[src/rtl/router_pkg.sv]
// Shared definitions for the 4-output simple router and the blocks that feed it.
package router_pkg;

    localparam int ROUTER_PORTS  = 4;
    localparam int ROUTER_ADDR_W = 2;

    typedef logic [ROUTER_ADDR_W-1:0] router_addr_t;

endpackage : router_pkg

[src/rtl/router_rr_sched_rr_pick.sv]
// Combinational round-robin picker: first set bit of `eligible` at or after `ptr`,
// found by rotating a doubled copy of the vector and priority-encoding the result.
module rr_pick #(
    parameter  int N  = 4,
    localparam int PW = $clog2(N)
) (
    input  logic [N-1:0]  eligible,
    input  logic [PW-1:0] ptr,
    output logic [N-1:0]  grant,
    output logic [PW-1:0] winner,
    output logic          any_grant
);

    logic [2*N-1:0] doubled;
    logic [N-1:0]   rotated;
    logic [PW-1:0]  offset;
    logic [PW:0]    sum;

    // NOTE: every signal written here gets a default before any conditional
    // assignment, so no path leaves it unassigned and no latch is inferred.
    always_comb begin
        doubled   = {eligible, eligible};
        rotated   = N'(doubled >> ptr);
        offset    = '0;
        any_grant = 1'b0;
        // Descending scan so the lowest offset (closest to ptr) is left standing.
        for (int j = N - 1; j >= 0; j--) begin
            if (rotated[j]) begin
                offset    = PW'(j);
                any_grant = 1'b1;
            end
        end

        // Explicit modulo so non-power-of-2 N wraps correctly.
        sum = {1'b0, ptr} + {1'b0, offset};
        if (sum >= (PW+1)'(N)) begin
            sum = sum - (PW+1)'(N);
        end
        winner = sum[PW-1:0];

        grant = '0;
        if (any_grant) begin
            grant[winner] = 1'b1;
        end
    end

endmodule : rr_pick

[src/rtl/router_rr_sched.sv]
// Round-robin scheduler sharing the router's single input among NUM_REQ requesters;
// holds the priority pointer, the registered router-side outputs and a transfer count.
module router_rr_sched
    import router_pkg::*;
#(
    parameter int DATA_WIDTH = 32,
    parameter int NUM_REQ    = 4,
    parameter int CNT_WIDTH  = 16
) (
    input  logic                              clk,
    input  logic                              resetn,
    input  logic                              enable,
    input  logic [NUM_REQ-1:0]                req_valid,
    input  logic [NUM_REQ*DATA_WIDTH-1:0]     req_data,
    input  logic [NUM_REQ*ROUTER_ADDR_W-1:0]  req_addr,
    output logic [NUM_REQ-1:0]                req_ready,
    input  logic [ROUTER_PORTS-1:0]           dest_ready,
    output logic [DATA_WIDTH-1:0]             din,
    output logic                              din_en,
    output router_addr_t                      addr,
    output logic [CNT_WIDTH-1:0]              xfer_cnt
);

    localparam int PW = $clog2(NUM_REQ);

    logic [PW-1:0]         ptr;
    logic [PW-1:0]         winner;
    logic [PW-1:0]         next_ptr;
    logic [NUM_REQ-1:0]    eligible;
    logic [NUM_REQ-1:0]    grant;
    logic                  any_grant;
    logic [DATA_WIDTH-1:0] data_lane [NUM_REQ];
    router_addr_t          addr_lane [NUM_REQ];

    always_comb begin
        for (int i = 0; i < NUM_REQ; i++) begin
            data_lane[i] = req_data[i*DATA_WIDTH +: DATA_WIDTH];
            addr_lane[i] = req_addr[i*ROUTER_ADDR_W +: ROUTER_ADDR_W];
            // A blocked destination only removes this requester, never the others.
            eligible[i]  = enable & req_valid[i] & dest_ready[addr_lane[i]];
        end
    end

    rr_pick #(
        .N (NUM_REQ)
    ) u_pick (
        .eligible  (eligible),
        .ptr       (ptr),
        .grant     (grant),
        .winner    (winner),
        .any_grant (any_grant)
    );

    // Grant is masked by reset so nothing is offered while the block is held.
    assign req_ready = grant & {NUM_REQ{resetn}};
    assign next_ptr  = (winner == PW'(NUM_REQ - 1)) ? '0 : winner + PW'(1);

    // NOTE: state registers use non-blocking assignments so every flop samples
    // pre-edge values regardless of statement order.
    always_ff @(posedge clk or negedge resetn) begin
        if (!resetn) begin
            ptr      <= '0;
            din      <= '0;
            din_en   <= 1'b0;
            addr     <= '0;
            xfer_cnt <= '0;
        end else if (any_grant) begin
            din      <= data_lane[winner];
            addr     <= addr_lane[winner];
            din_en   <= 1'b1;
            ptr      <= next_ptr;
            xfer_cnt <= xfer_cnt + CNT_WIDTH'(1);
        end else begin
            // Idle cycles present zeros, matching the router's own idle outputs.
            din      <= '0;
            din_en   <= 1'b0;
            addr     <= '0;
        end
    end

endmodule : router_rr_sched

[config.mk]
export PLATFORM = ihp-sg13g2
export DESIGN_NAME = router_rr_sched
export DESIGN_NICKNAME = d
export VERILOG_FILES = /design/src/rtl/router_pkg.sv /design/src/rtl/router_rr_sched_rr_pick.sv /design/src/rtl/router_rr_sched.sv
export SDC_FILE = /design/constraint.sdc
export NUM_CORES = 1
export LEC_CHECK = 0
export BUFFER_PORTS_ARGS = -buffer_cell sg13g2_buf_2
export CAP_MARGIN = 0
export CORE_MARGIN = 22
export CORE_UTILIZATION = 30
export CTS_CLUSTER_SIZE = 8
export DETAILED_ROUTE_END_ITERATION = 8
export HOLD_SLACK_MARGIN = 0.02
export PLACE_DENSITY = 0.54
export SLEW_MARGIN = 30
export SYNTH_ARGS = -nofsm -noshare
export SYNTH_HDL_FRONTEND = slang
export SYNTH_SLANG_ARGS = --single-unit
export TNS_END_PERCENT = 10
[constraint.sdc]
create_clock -name clk -period 1.65 [get_ports clk]
set_input_delay 0.165 -clock clk [delete_from_list [all_inputs] [get_ports clk]]
set_output_delay 0.165 -clock clk [all_outputs]
set_load 0.01 [all_outputs]
# [Word-level counts from Yosys, hierarchy flattened]
# Cells that the tools add are included.
[totals] register_bits=53 inputBits=147 output_inout_bits=55
[classes] n_addsub=4 magnitude_cmp=8 eq_ne=1 shift=1 mux=30 n_bitwise=10 reduce_logical=1
[ops] cell="2-to-1 mux 32 bit" count=3
[ops] cell="binary-select mux 32 bit (select 2 bit)" count=1
[ops] cell="2-to-1 mux 2 bit" count=9
[ops] cell="adder 16 x 1 -> 16 bit (second input constant)" count=1
[ops] cell="less-than comparator 2 x 3 -> 1 bit (second input constant)" count=5
[ops] cell="2-to-1 mux 1 bit" count=10
[ops] cell="AND 1 bit" count=8
[ops] cell="binary-select mux 1 bit (select 2 bit)" count=4
[ops] cell="right shift 8 x 2 -> 4 bit" count=1
[ops] cell="greater-or-equal comparator 3 bit (second input constant)" count=2
[ops] cell="AND 4 bit" count=1
[ops] cell="binary-select mux 2 bit (select 2 bit)" count=1
[ops] cell="2-to-1 mux 4 bit" count=1
[ops] cell="adder 2 x 2 -> 3 bit" count=1
[ops] cell="inverter 2 -> 3 bit" count=1
[ops] cell="adder 2 x 1 -> 2 bit (second input constant)" count=1
[ops] cell="demux 1 bit (select 2 bit)" count=1
[ops] cell="== test 2 bit (second input constant)" count=1
[ops] cell="greater-or-equal comparator 2 x 1 -> 1 bit (second input constant)" count=1
[ops] cell="subtractor 2 x 1 -> 2 bit (second input constant)" count=1
[ops] cell="logical AND 1 bit" count=1

# [Logic depth before layout (Yosys ltp)]
# Gate-level depths: netlist of the first run.
[depth] ltp_word=17 depth_mapped=10 depth_no_buf=7

# [By module]
# Synthesis of the first run repeated with hierarchy kept, for this count alone.
[unflattened] hier_cells=240 hier_area_um2=5461.3
[by_module_without_submodules] module="router_rr_sched" instances=1 cells_each=203 area_each_um2=5100.3 seq_area_each_um2=2596.4
[by_module_without_submodules] module="rr_pick" instances=1 cells_each=37 area_each_um2=361.0 seq_area_each_um2=0.0

# [Worst setup path before layout of the first run]
# Ideal clock, no wire load.
[synth_path] path_type="input port to output port" start="in req_addr[2]" end="out req_ready[1]" arrival_time_ps=1364 required_ps=1485 path_slack_ps=121 cell_stages=10 path_buffers=3 path_cell_list="mux2_2 -> a221oi_1 -> or3_2 -> buf_8 -> nand3_1 -> a22oi_1 -> xnor2_1 -> buf_8 -> buf_16 -> nor3_1"
[synth_via] elab_chain_cells=17 word_cells_on_any_way=23 classes_between="add/sub: 2; order compare: 3; shift: 1; mux: 14; bitwise: 2; reduce/logical: 1"
[synth_lines] element="start, declared" line_no="router_rr_sched.sv:15" text="input logic [NUM_REQ*ROUTER_ADDR_W-1:0] req_addr,"
[synth_lines] element="binary-select mux 1 bit (select 2 bit) *" line_no="router_rr_sched.sv:40" text="eligible[i] = enable & req_valid[i] & dest_ready[addr_lane[i]];"
[synth_lines] element="2-to-1 mux 1 bit (implied by the code) *" line_no="router_rr_sched.sv:40"
[synth_lines] element="AND 1 bit *" line_no="router_rr_sched.sv:40"
[synth_lines] element="right shift 8 x 2 -> 4 bit *" line_no="router_rr_sched_rr_pick.sv:23" text="rotated = N'(doubled >> ptr);"
[synth_lines] element="2-to-1 mux 2 bit (4 in a row)" line_no="router_rr_sched_rr_pick.sv:28" text="if (rotated[j]) begin"
[synth_lines] element="adder 2 x 2 -> 3 bit" line_no="router_rr_sched_rr_pick.sv:35" text="sum = {1'b0, ptr} + {1'b0, offset};"
[synth_lines] element="greater-or-equal comparator 3 bit or subtractor 2 x 1 -> 2 bit (tied branches)" line_no="router_rr_sched_rr_pick.sv:36, router_rr_sched_rr_pick.sv:37"
[synth_lines] element="2-to-1 mux 2 bit" line_no="router_rr_sched_rr_pick.sv:36" text="if (sum >= (PW+1)'(N)) begin"
[synth_lines] element="less-than comparator 2 x 3 -> 1 bit (implied by the code) or greater-or-equal comparator 2 x 1 -> 1 bit (tied branches)" line_no="router_rr_sched_rr_pick.sv:43" text="grant[winner] = 1'b1;"
[synth_lines] element="logical AND 1 bit (implied by the code)" line_no="router_rr_sched_rr_pick.sv:43"
[synth_lines] element="2-to-1 mux 1 bit (implied by the code)" line_no="router_rr_sched_rr_pick.sv:43"
[synth_lines] element="demux 1 bit (select 2 bit)" line_no="router_rr_sched_rr_pick.sv:43"
[synth_lines] element="2-to-1 mux 4 bit *" line_no="router_rr_sched_rr_pick.sv:42" text="if (any_grant) begin"
[synth_lines] element="AND 4 bit *" line_no="router_rr_sched.sv:55" text="assign req_ready = grant & {NUM_REQ{resetn}};"
[synth_lines] element="end, declared" line_no="router_rr_sched.sv:16" text="output logic [NUM_REQ-1:0] req_ready,"
# Mark *: on every way between the ends. The rest lies on a longest branch, timed or not. The select of a mux whose other input is x is not followed.

# [Final worst setup path of the first run]
[layout_path] start="in req_addr[5]" end="out req_ready[1]"
# The elaborated chain is that of the path after synthesis.

==> results of run 1 <==
worst paths after layout:
check,end,startpoint
setup / recovery,req_ready[1],req_addr[5]
hold / removal,din[21],req_data[85]
setup reg to reg,din[28],ptr[0]
hold reg to reg,xfer_cnt[15],xfer_cnt[15]
max in group asynchronous,din[27],resetn
min in group asynchronous,din[6],resetn
flip-flops by register name, summed over array words and instances (netlist names):
register  flops
xfer_cnt     16
din          32
ptr           2
addr          2
din_en        1
layout by cell type, fill, tap and decap left out, drive strengths merged:
cell    count
nand3       7
nor2       11
nor4        1
xnor2      14
nor3        6
and3        3
inv        13
a21o        3
and4        1
nand3b      3
a22oi      75
nand4       4
and2        3
o21ai      46
mux2        4
xor2        3
buf       289
dfrbpq     53
mux4        2
nand2b      2
a221oi      5
a21oi      10
nand2      12
nor2b       2
or2         4
or3         1
timing repair:
item / CTS / global route
setup buffers: 3 / 2
setup endpoints to repair: 2 / 18
pin swaps: 3 / 5
gates resized for setup: 1 / 4
area by class of cell:
class	instances	area share, %
flip-flops and latches	53	33.4
inverters	10	0.769
repair buffers	280	33.0
clock buffers	9	1.68
multi-input cells	222	31.0
clock inverters	3	0.210
logic make-up (layout without fill, tap and decap cells):
| group | Yosys count | count (layout) | synth area share [%] |
|---|---|---|---|
| flip-flops | 53 | 53 | 47.1 |
| XOR/XNOR | 17 | 17 | 4.48 |
| multiplexers | 6 | 6 | 2.73 |
| buffers and inverters | 34 | 302 | 9.45 |
| AO/OA/AOI/OAI | 139 | 139 | 26.1 |
| AND/OR/NAND/NOR | 60 | 60 | 10.1 |
critical path: cells and delay by family:
| kind | cells | cell delay (ns) |
|---|---|---|
| AOI/OAI and AO/OA | 2 | 0.30 |
| buffers and inverters | 6 | 0.55 |
| muxes | 1 | 0.21 |
| and+or+nand+nor | 2 | 0.22 |
routing by layer:
layer / vias up / share of wire [%] / GRT usage (%)
Metal1: 1755 / - / -
Metal2: 1623 / 58 / 20.0
Metal3: 89 / 40 / 10.8
Metal4: 0 / 1.8 / 0
Metal5: - / 0 / 0
power breakdown:
group	internal (mW)	switching [mW]
Combinational	0.948	1.10
Clock	0.207	0.273
Sequential	2.34	0.133
Total	3.50	1.51
==> results, run 1 <==
- The flow ran to the end, and the final reports show no timing, DRC or antenna violations.
- The endpoint required time on the critical path is 1.48 ns.
- The routed layout has 3467 vias.
- Wires add up to 18600 µm.
- The remaining routing DRC violations is 0.
- Along the worst hold path, the cell count comes to 3.
- The number of search-and-repair iterations in the first detailed-routing pass is 4.
- The post-route minimum period is 1.61 ns.
- The number of cells on the worst reg-to-reg path is 10.
- The ratio of cells with drive above 1 in the final layout is 41.2%.
- The number of hold buffers added after CTS was 0.
- The setup total negative slack is 0 ns.
- The design received a total of 0 well taps at floorplan.
- The path type of the worst min-delay path is primary input to flop.
- The clock tree root driver cell is buf_4.
- The largest driver fanout on the critical path is 8.
- The final hold slack is 0.128 ns.
- The count of pins over their slew limit is 0.
- The boundary pin count is 202.
- The number of endpoints with negative hold slack in the final report came to 0.
- The final antenna diode count is 0.
- The highest achievable clock rate is 0.621 GHz.
- Compared with the post-synthesis result, the final layout area differs by 41.2%.
- The sequential cells in the finished layout cover a total of 2600 µm².
- The type of element capturing the critical path is an output port.
- The type of the worst setup path is primary input to output port.
- The global placement routability congestion is 0.569.
- The number of DRC violations after detailed-routing iteration 0 is 173.
- The floorplan step set the die height to 180 µm.
- Summing internal, switching and leakage power gives 5.01 mW.
- The mean area per synthesized cell is 17.8 µm².
- The most used flip-flop cell after synthesis is dfrbpq_1.
- The worst-case IR drop observed on VDD is 8.17 mV.
- Counting the fill cells in the layout gives 1145.
- The number of maximum-capacitance constraint violations is 0.
- By count the netlist is led by a22oi_1, dfrbpq_1, o21ai_1, xnor2_1.
- For this design, the sink count on the clock tree is 53.
- The total track usage is 7.41%.
- The final number of setup-violating endpoints is 0.
- Counting tap cells, the placed design contains a total of 560 instances.
- The TritonCTS clock tree is done.
- The area of the core region is 17900 µm².
- The worst register-to-register path has a setup slack of 0.13 ns.
- The global-route wire length before repair is 26100 µm.
- The number of instances in the synthesized netlist is 309.
- Setup repair after global routing could not meet its margin everywhere.
- The number of nets in the synthesized netlist is 456.
- For this run the aggregate overflow at the end of global routing stands at 0.
- The power per cell area is 643 nW/µm².
- After clock tree synthesis, the clock-pin slew on the worst setup and hold paths is 0.05 ns.
- In this run the tool buffered the top-level ports with 201 buffer cells.
- The TritonCTS buffer count is 9.
- For this design, the slowest cell found on the critical path is a221oi_1.
- Measured along the x axis, the die boundary spans 180 µm.
- The final critical path takes up 97.6% of the cycle.
- The area enclosed by the die boundary is 32200 µm².
- The clock latency at the later pin of the worst-skew pair is 0.23 ns.
- The Metal4 wire length is 328 µm.
- Summing every instance area after synthesis gives 5510 µm².
- The final cell utilization of the core is 43.5%.
- The number of nets with antenna violations after detailed routing is 0.
- The area share of the largest cell type after synthesis is 47.1%.
- Summing all non-filler instances in the final layout gives an area of 7790 µm².
- The H-tree generated during clock tree synthesis spans 3 levels.
- The number of warnings reported in the yosys synthesis log is 1.
- The initial antenna violation count came to 0.
- The via count normalized by instance count is 6.01.
- The number of global-route vias before repair is 3627.
- The kind of start point of the critical path is a primary input.
- Summed over all nets, the half-perimeter wirelength after detailed placement is 16000 µm.
- For the final database, setup skew stands at 0.00365 ns.
- The worst-margin pin slew is 0.319 ns.
- Synthesis inferred 53 register bits.
- The routed wire length per instance is 32.2 µm.
- Data arrives at the worst endpoint at 1.45 ns.
- Once the floorplan was initialized, standard cells occupied 30.8% of the core.
- The non-filler instance count after layout is 577.
- By area the synthesized netlist is led by dfrbpq_1, a22oi_1, o21ai_1.
- Walking the worst path, the cells encountered are buf_2 -> mux4_1 -> buf_1 -> and3_1 -> buf_1 -> o21ai_1 -> a221oi_1 -> buf_8 -> inv_1 -> nor3_2 -> buf_2.
- In the final design database the tool counted 723 nets.
- The total placed instance area is 7580 µm².
- In this run the static leakage power is 676 nW.
- OpenSTA, run right after detailed placement, puts the worst setup slack at -0.0639 ns.
- In the final routing, the length of wire on Metal2 measures 10800 µm.
- The count of unique library cells instantiated by Yosys is 35.
- Entering global routing, the biggest net connects 9 pins.
- The delay of the slowest cell on the worst path is 0.23 ns.
- The portion of the post-synthesis area used by sequential elements is 47.1%.
- Across all setup checks in the final design, the least slack found is 0.0395 ns.
- The amount of wire on Metal3 after detailed routing is 7500 µm.
- The max-fanout violation count is 0.
- In the final layout, the multi-input gates occupy 2410 µm².
- The library cell with the highest instance count after synthesis is a22oi_1.
- The maximum number of buffers from clock root to sink is 2.
- Of all cell types, the one taking the most synthesized area is dfrbpq_1.
- The floorplan has 35 rows.
- The relative slew slack is 87.3%.
Note: power is estimated with default switching activity, not from simulation.
==> inputs of run 2 (changes only) <==
--- a/config.mk
+++ b/config.mk
@@ -5,6 +5,7 @@
 export SDC_FILE = /design/constraint.sdc
 export NUM_CORES = 1
 export LEC_CHECK = 0
+export ABC_AREA = 1
 export BUFFER_PORTS_ARGS = -buffer_cell sg13g2_buf_2
 export CAP_MARGIN = 0
 export CORE_MARGIN = 22
@@ -12,7 +13,7 @@
 export CTS_CLUSTER_SIZE = 8
 export DETAILED_ROUTE_END_ITERATION = 8
 export HOLD_SLACK_MARGIN = 0.02
-export PLACE_DENSITY = 0.54
+export PLACE_DENSITY = 0.5
 export SLEW_MARGIN = 30
 export SYNTH_ARGS = -nofsm -noshare
 export SYNTH_HDL_FRONTEND = slang
==> results, run 2 <==
- The final number of setup-violating endpoints is 0 (unchanged).
- The launching element of the worst setup path is dest_ready[0].
- din holds more flip-flops than any other register.
- The final worst clock skew came to 0.00319 ns (-0.000461 ns).
- The TritonCTS buffer count came to 9 (unchanged).
- The slowest stage of the critical path belongs to the cell nand3_1.
- The net count of the mapped netlist is 689 (+51%).
- The die boundary height was 203 µm (+13%).
- The most common library cell in the layout ignoring fill and taps is buf_2.
- Counting instances in the post-synthesis netlist gives the leading cell types as nor2b_2, nand3_1, nand2_1, dfrbpq_1, inv_1.
- The number of nets with antenna violations after detailed routing is 0 (unchanged).
- The relative slew slack came to 90.7% (+3.4 points).
- The count of pins over their slew limit is 0 (unchanged).
- The max-fanout violation count came to 0 (unchanged).
- The number of I/O port buffers was 201 (unchanged).
- The data arrival time of the critical path is 1.48 ns (+0.03 ns).
- The library cell with the highest instance count after synthesis is nor2b_2.
- The number of flip-flops in the largest register was 32 (unchanged).
- The number of flip-flops and latches in the synthesized netlist was 53 (unchanged).
- The routed wire length per instance is 26.6 µm (-18%).
- The starting density of the core is 30.8% (-0.036 points).
- The count of unique library cells instantiated by Yosys is 29 (-17%).
- The largest net degree at the start of global routing is 9 (unchanged).
- The final antenna diode count is 0 (unchanged).
- The total track usage came to 7.05% (-0.36 points).
- The setup total negative slack is 0 ns (unchanged).
- The critical path depth in cells is 15 (+4).
- The delay of the slowest cell on the worst path is 0.16 ns (-0.07 ns).
- The area enclosed by the die boundary came to 41100 µm² (+27%).
- The most used flip-flop cell after synthesis is dfrbpq_1.
- The via count normalized by instance count is 5.13 (-15%).
- The type of the worst setup path is primary input to output port.
- The total placed instance area is 9900 µm² (+31%).
- The highest achievable clock rate is 0.608 GHz (-2.1%).
- The number of maximum-capacitance constraint violations is 0 (unchanged).
- The total length of routed wires is 22000 µm (+18%).
- The initial antenna violation count is 0 (unchanged).
- The number of DRC violations after detailed-routing iteration 0 is 146 (-16%).
- The final global-route overflow total came to 0 (unchanged).
- The via total after detailed routing came to 4249 (+23%).
- The total instance count after detailed placement is 802 (+43%).
- The slack of the worst reg-to-reg path was 0.05 ns (-0.08 ns).
- The remaining routing DRC violations is 0 (unchanged).
- The portion of the post-synthesis area used by sequential elements is 34.4% (-13 points).
- Among the stages of the critical path, the cell type that occurs most often is nand2_2.
- The count of inserted tapcells is 0 (unchanged).
- The post-synth design cell area was 7550 µm² (+37%).
- The count of nets after finishing was 974 (+35%).
- The worst setup path is launched from a primary input.
- The HPWL reported at the end of detailed placement is 18700 µm (+17%).
- The area share of the largest cell type after synthesis is 34.4% (-13 points).
- The number of buffers and inverters on the critical path came to 5 (-1).
- The number of fill cells is 1631 (+42%).
- The final cell utilization of the core is 42.6% (-0.87 points).
- The number of search-and-repair iterations in the first detailed-routing pass is 4 (unchanged).
- The global placement routability congestion was 0.605 (+6.3%).
- In this run the critical register-to-register path is captured at din[1].
- The endpoint required time on the critical path came to 1.48 ns (about the same).
- The number of global-route vias before repair was 4610 (+27%).
- The chip width is 203 µm (+13%).
- The worst-case reg-to-reg path depth came to 16 (+6).
- The number of hold buffers added after cts is 0 (unchanged).
- Of all cell types, the one taking the most synthesized area is dfrbpq_1.
- The type of element capturing the critical path is an output port.
- The largest registers in the layout are din x32, xfer_cnt x16.
- The post-route fraction of the period consumed by the critical path is 99.7% (+2.1 points).
- The clock latency at the later pin of the worst-skew pair is 0.18 ns (-0.05 ns).
- The number of warnings reported in the yosys synthesis log is 1 (unchanged).
- Setup repair after global routing could not meet its margin everywhere.
- The flow ran to the end, and the final reports show no timing, DRC or antenna violations.
- The mean area per synthesized cell is 13.9 µm² (-22%).
- The cell type group with the largest total delay on the critical path is simple AND/OR/NAND/NOR gates.
- The number of instances in the synthesized netlist came to 542 (+75%).
- The non-filler instance count after layout is 828 (+44%).
- The post-route minimum period is 1.65 ns (+0.0353 ns).
- The clock sink count is 53 (unchanged).
- Traced cell by cell, the critical path runs through buf_2 -> inv_2 -> o21ai_1 -> nand3_1 -> nand2_2 -> nand2_2 -> nand2_2 -> nand2b_2 -> nand3_1 -> nand2_2 -> buf_8 -> buf_8 -> nand2_2 -> nor2_2 -> buf_2.
- The area of the core region came to 24500 µm² (+37%).
- The clock transition at the registers of the reported paths is 0.03 ns (-0.02 ns).
- The path type of the worst min-delay path is primary input to asynchronous set/reset pin.
- The tree is rooted in a buf_8.
- In this run the worst setup path terminates at req_ready[2].
- The worst-margin pin slew is 0.234 ns (-0.0844 ns).
- The final standard cell area without fillers is 10500 µm² (+34%).
- TritonCTS built the clock tree.
- The largest driver fanout on the critical path is 8 (unchanged).
- Compared with the post-synthesis result, the final layout area differs by 38.5%.
- The boundary pin count is 202 (unchanged).
- The count of standard-cell rows is 41 (+17%).
- The maximum number of buffers from clock root to sink is 2 (unchanged).
- The CTS H-tree depth came to 3 (unchanged).
- The global-route wire length before repair is 32600 µm (+25%).
- The ratio of cells with drive above 1 in the final layout was 53.5% (+12 points).
- Yosys attributes the largest share of cell area to dfrbpq_1, nor2b_2, nand3_1.
- The library cells used most frequently in the layout, excluding fill and tap cells, are buf_2, nor2b_2, nand3_1.
- The launch instance of the worst register-to-register path is ptr[0].
- The number of endpoints with negative hold slack in the final report is 0 (unchanged).
run 2: how the worst min path moves through the flow:
stage	slack, ns	from	to
after global placement	0.27	xfer_cnt[15]	xfer_cnt[15]
after floorplan	0.26	resetn	addr[0]
after global routing	0.18	resetn	xfer_cnt[11]
after detailed placement	0.27	xfer_cnt[15]	xfer_cnt[15]
after CTS	0.18	resetn	xfer_cnt[11]
final	0.19	resetn	xfer_cnt[11]
run 2: routing by layer:
| layer | wire, µm | global-route usage [%] | vias up |
|---|---|---|---|
| Metal1 | - | - | 2320 |
| Metal2 | 12300 | 18.0 | 1887 |
| Metal3 | 9440 | 11.0 | 42 |
| Metal4 | 258 | 0 | 0 |
| Metal5 | 0 | 0 | - |
run 2: cell type report:
cell class              instances  area [µm²]  area share [%]
clock buffers                   9         212            2.03
clock inverters                 3        16.3           0.156
inverters                      56         356            3.40
multi-input cells             399        4120            39.4
repair buffers                308        3160            30.2
flip-flops and latches         53        2600            24.9
run 2: cells by family after synthesis:
logic type | count (synthesis) | synth area share, %
DFF | 53 | 34.4
AOI/OAI and AO/OA | 19 | 2.38
xor gates and xnor gates | 15 | 2.88
buffers and inverters | 90 | 12.7
and+or+nand+nor | 365 | 47.6
run 2: stage by stage:
step	hold slack, ns	worst slack [ns]
6_report	0.193	0.00422
5_1_grt	0.179	-0.130
4_1_cts	0.176	0.00254
3_5_place_dp	0.271	-0.145
3_3_place_gp	0.270	-0.121
2_1_floorplan	0.262	0.193
run 2: timing repair:
| action | 4_1_cts | 5_1_grt |
|---|---|---|
| setup buffers | 4 | 11 |
| hold endpoints to repair | 0 | 0 |
| resized for setup | 7 | 41 |
| setup endpoints to repair | 22 | 39 |
| pin swaps | 5 | 16 |
Power of run 2 is not shown: default switching activity piles up to over one toggle a cycle in this logic, so the estimate is an artifact.
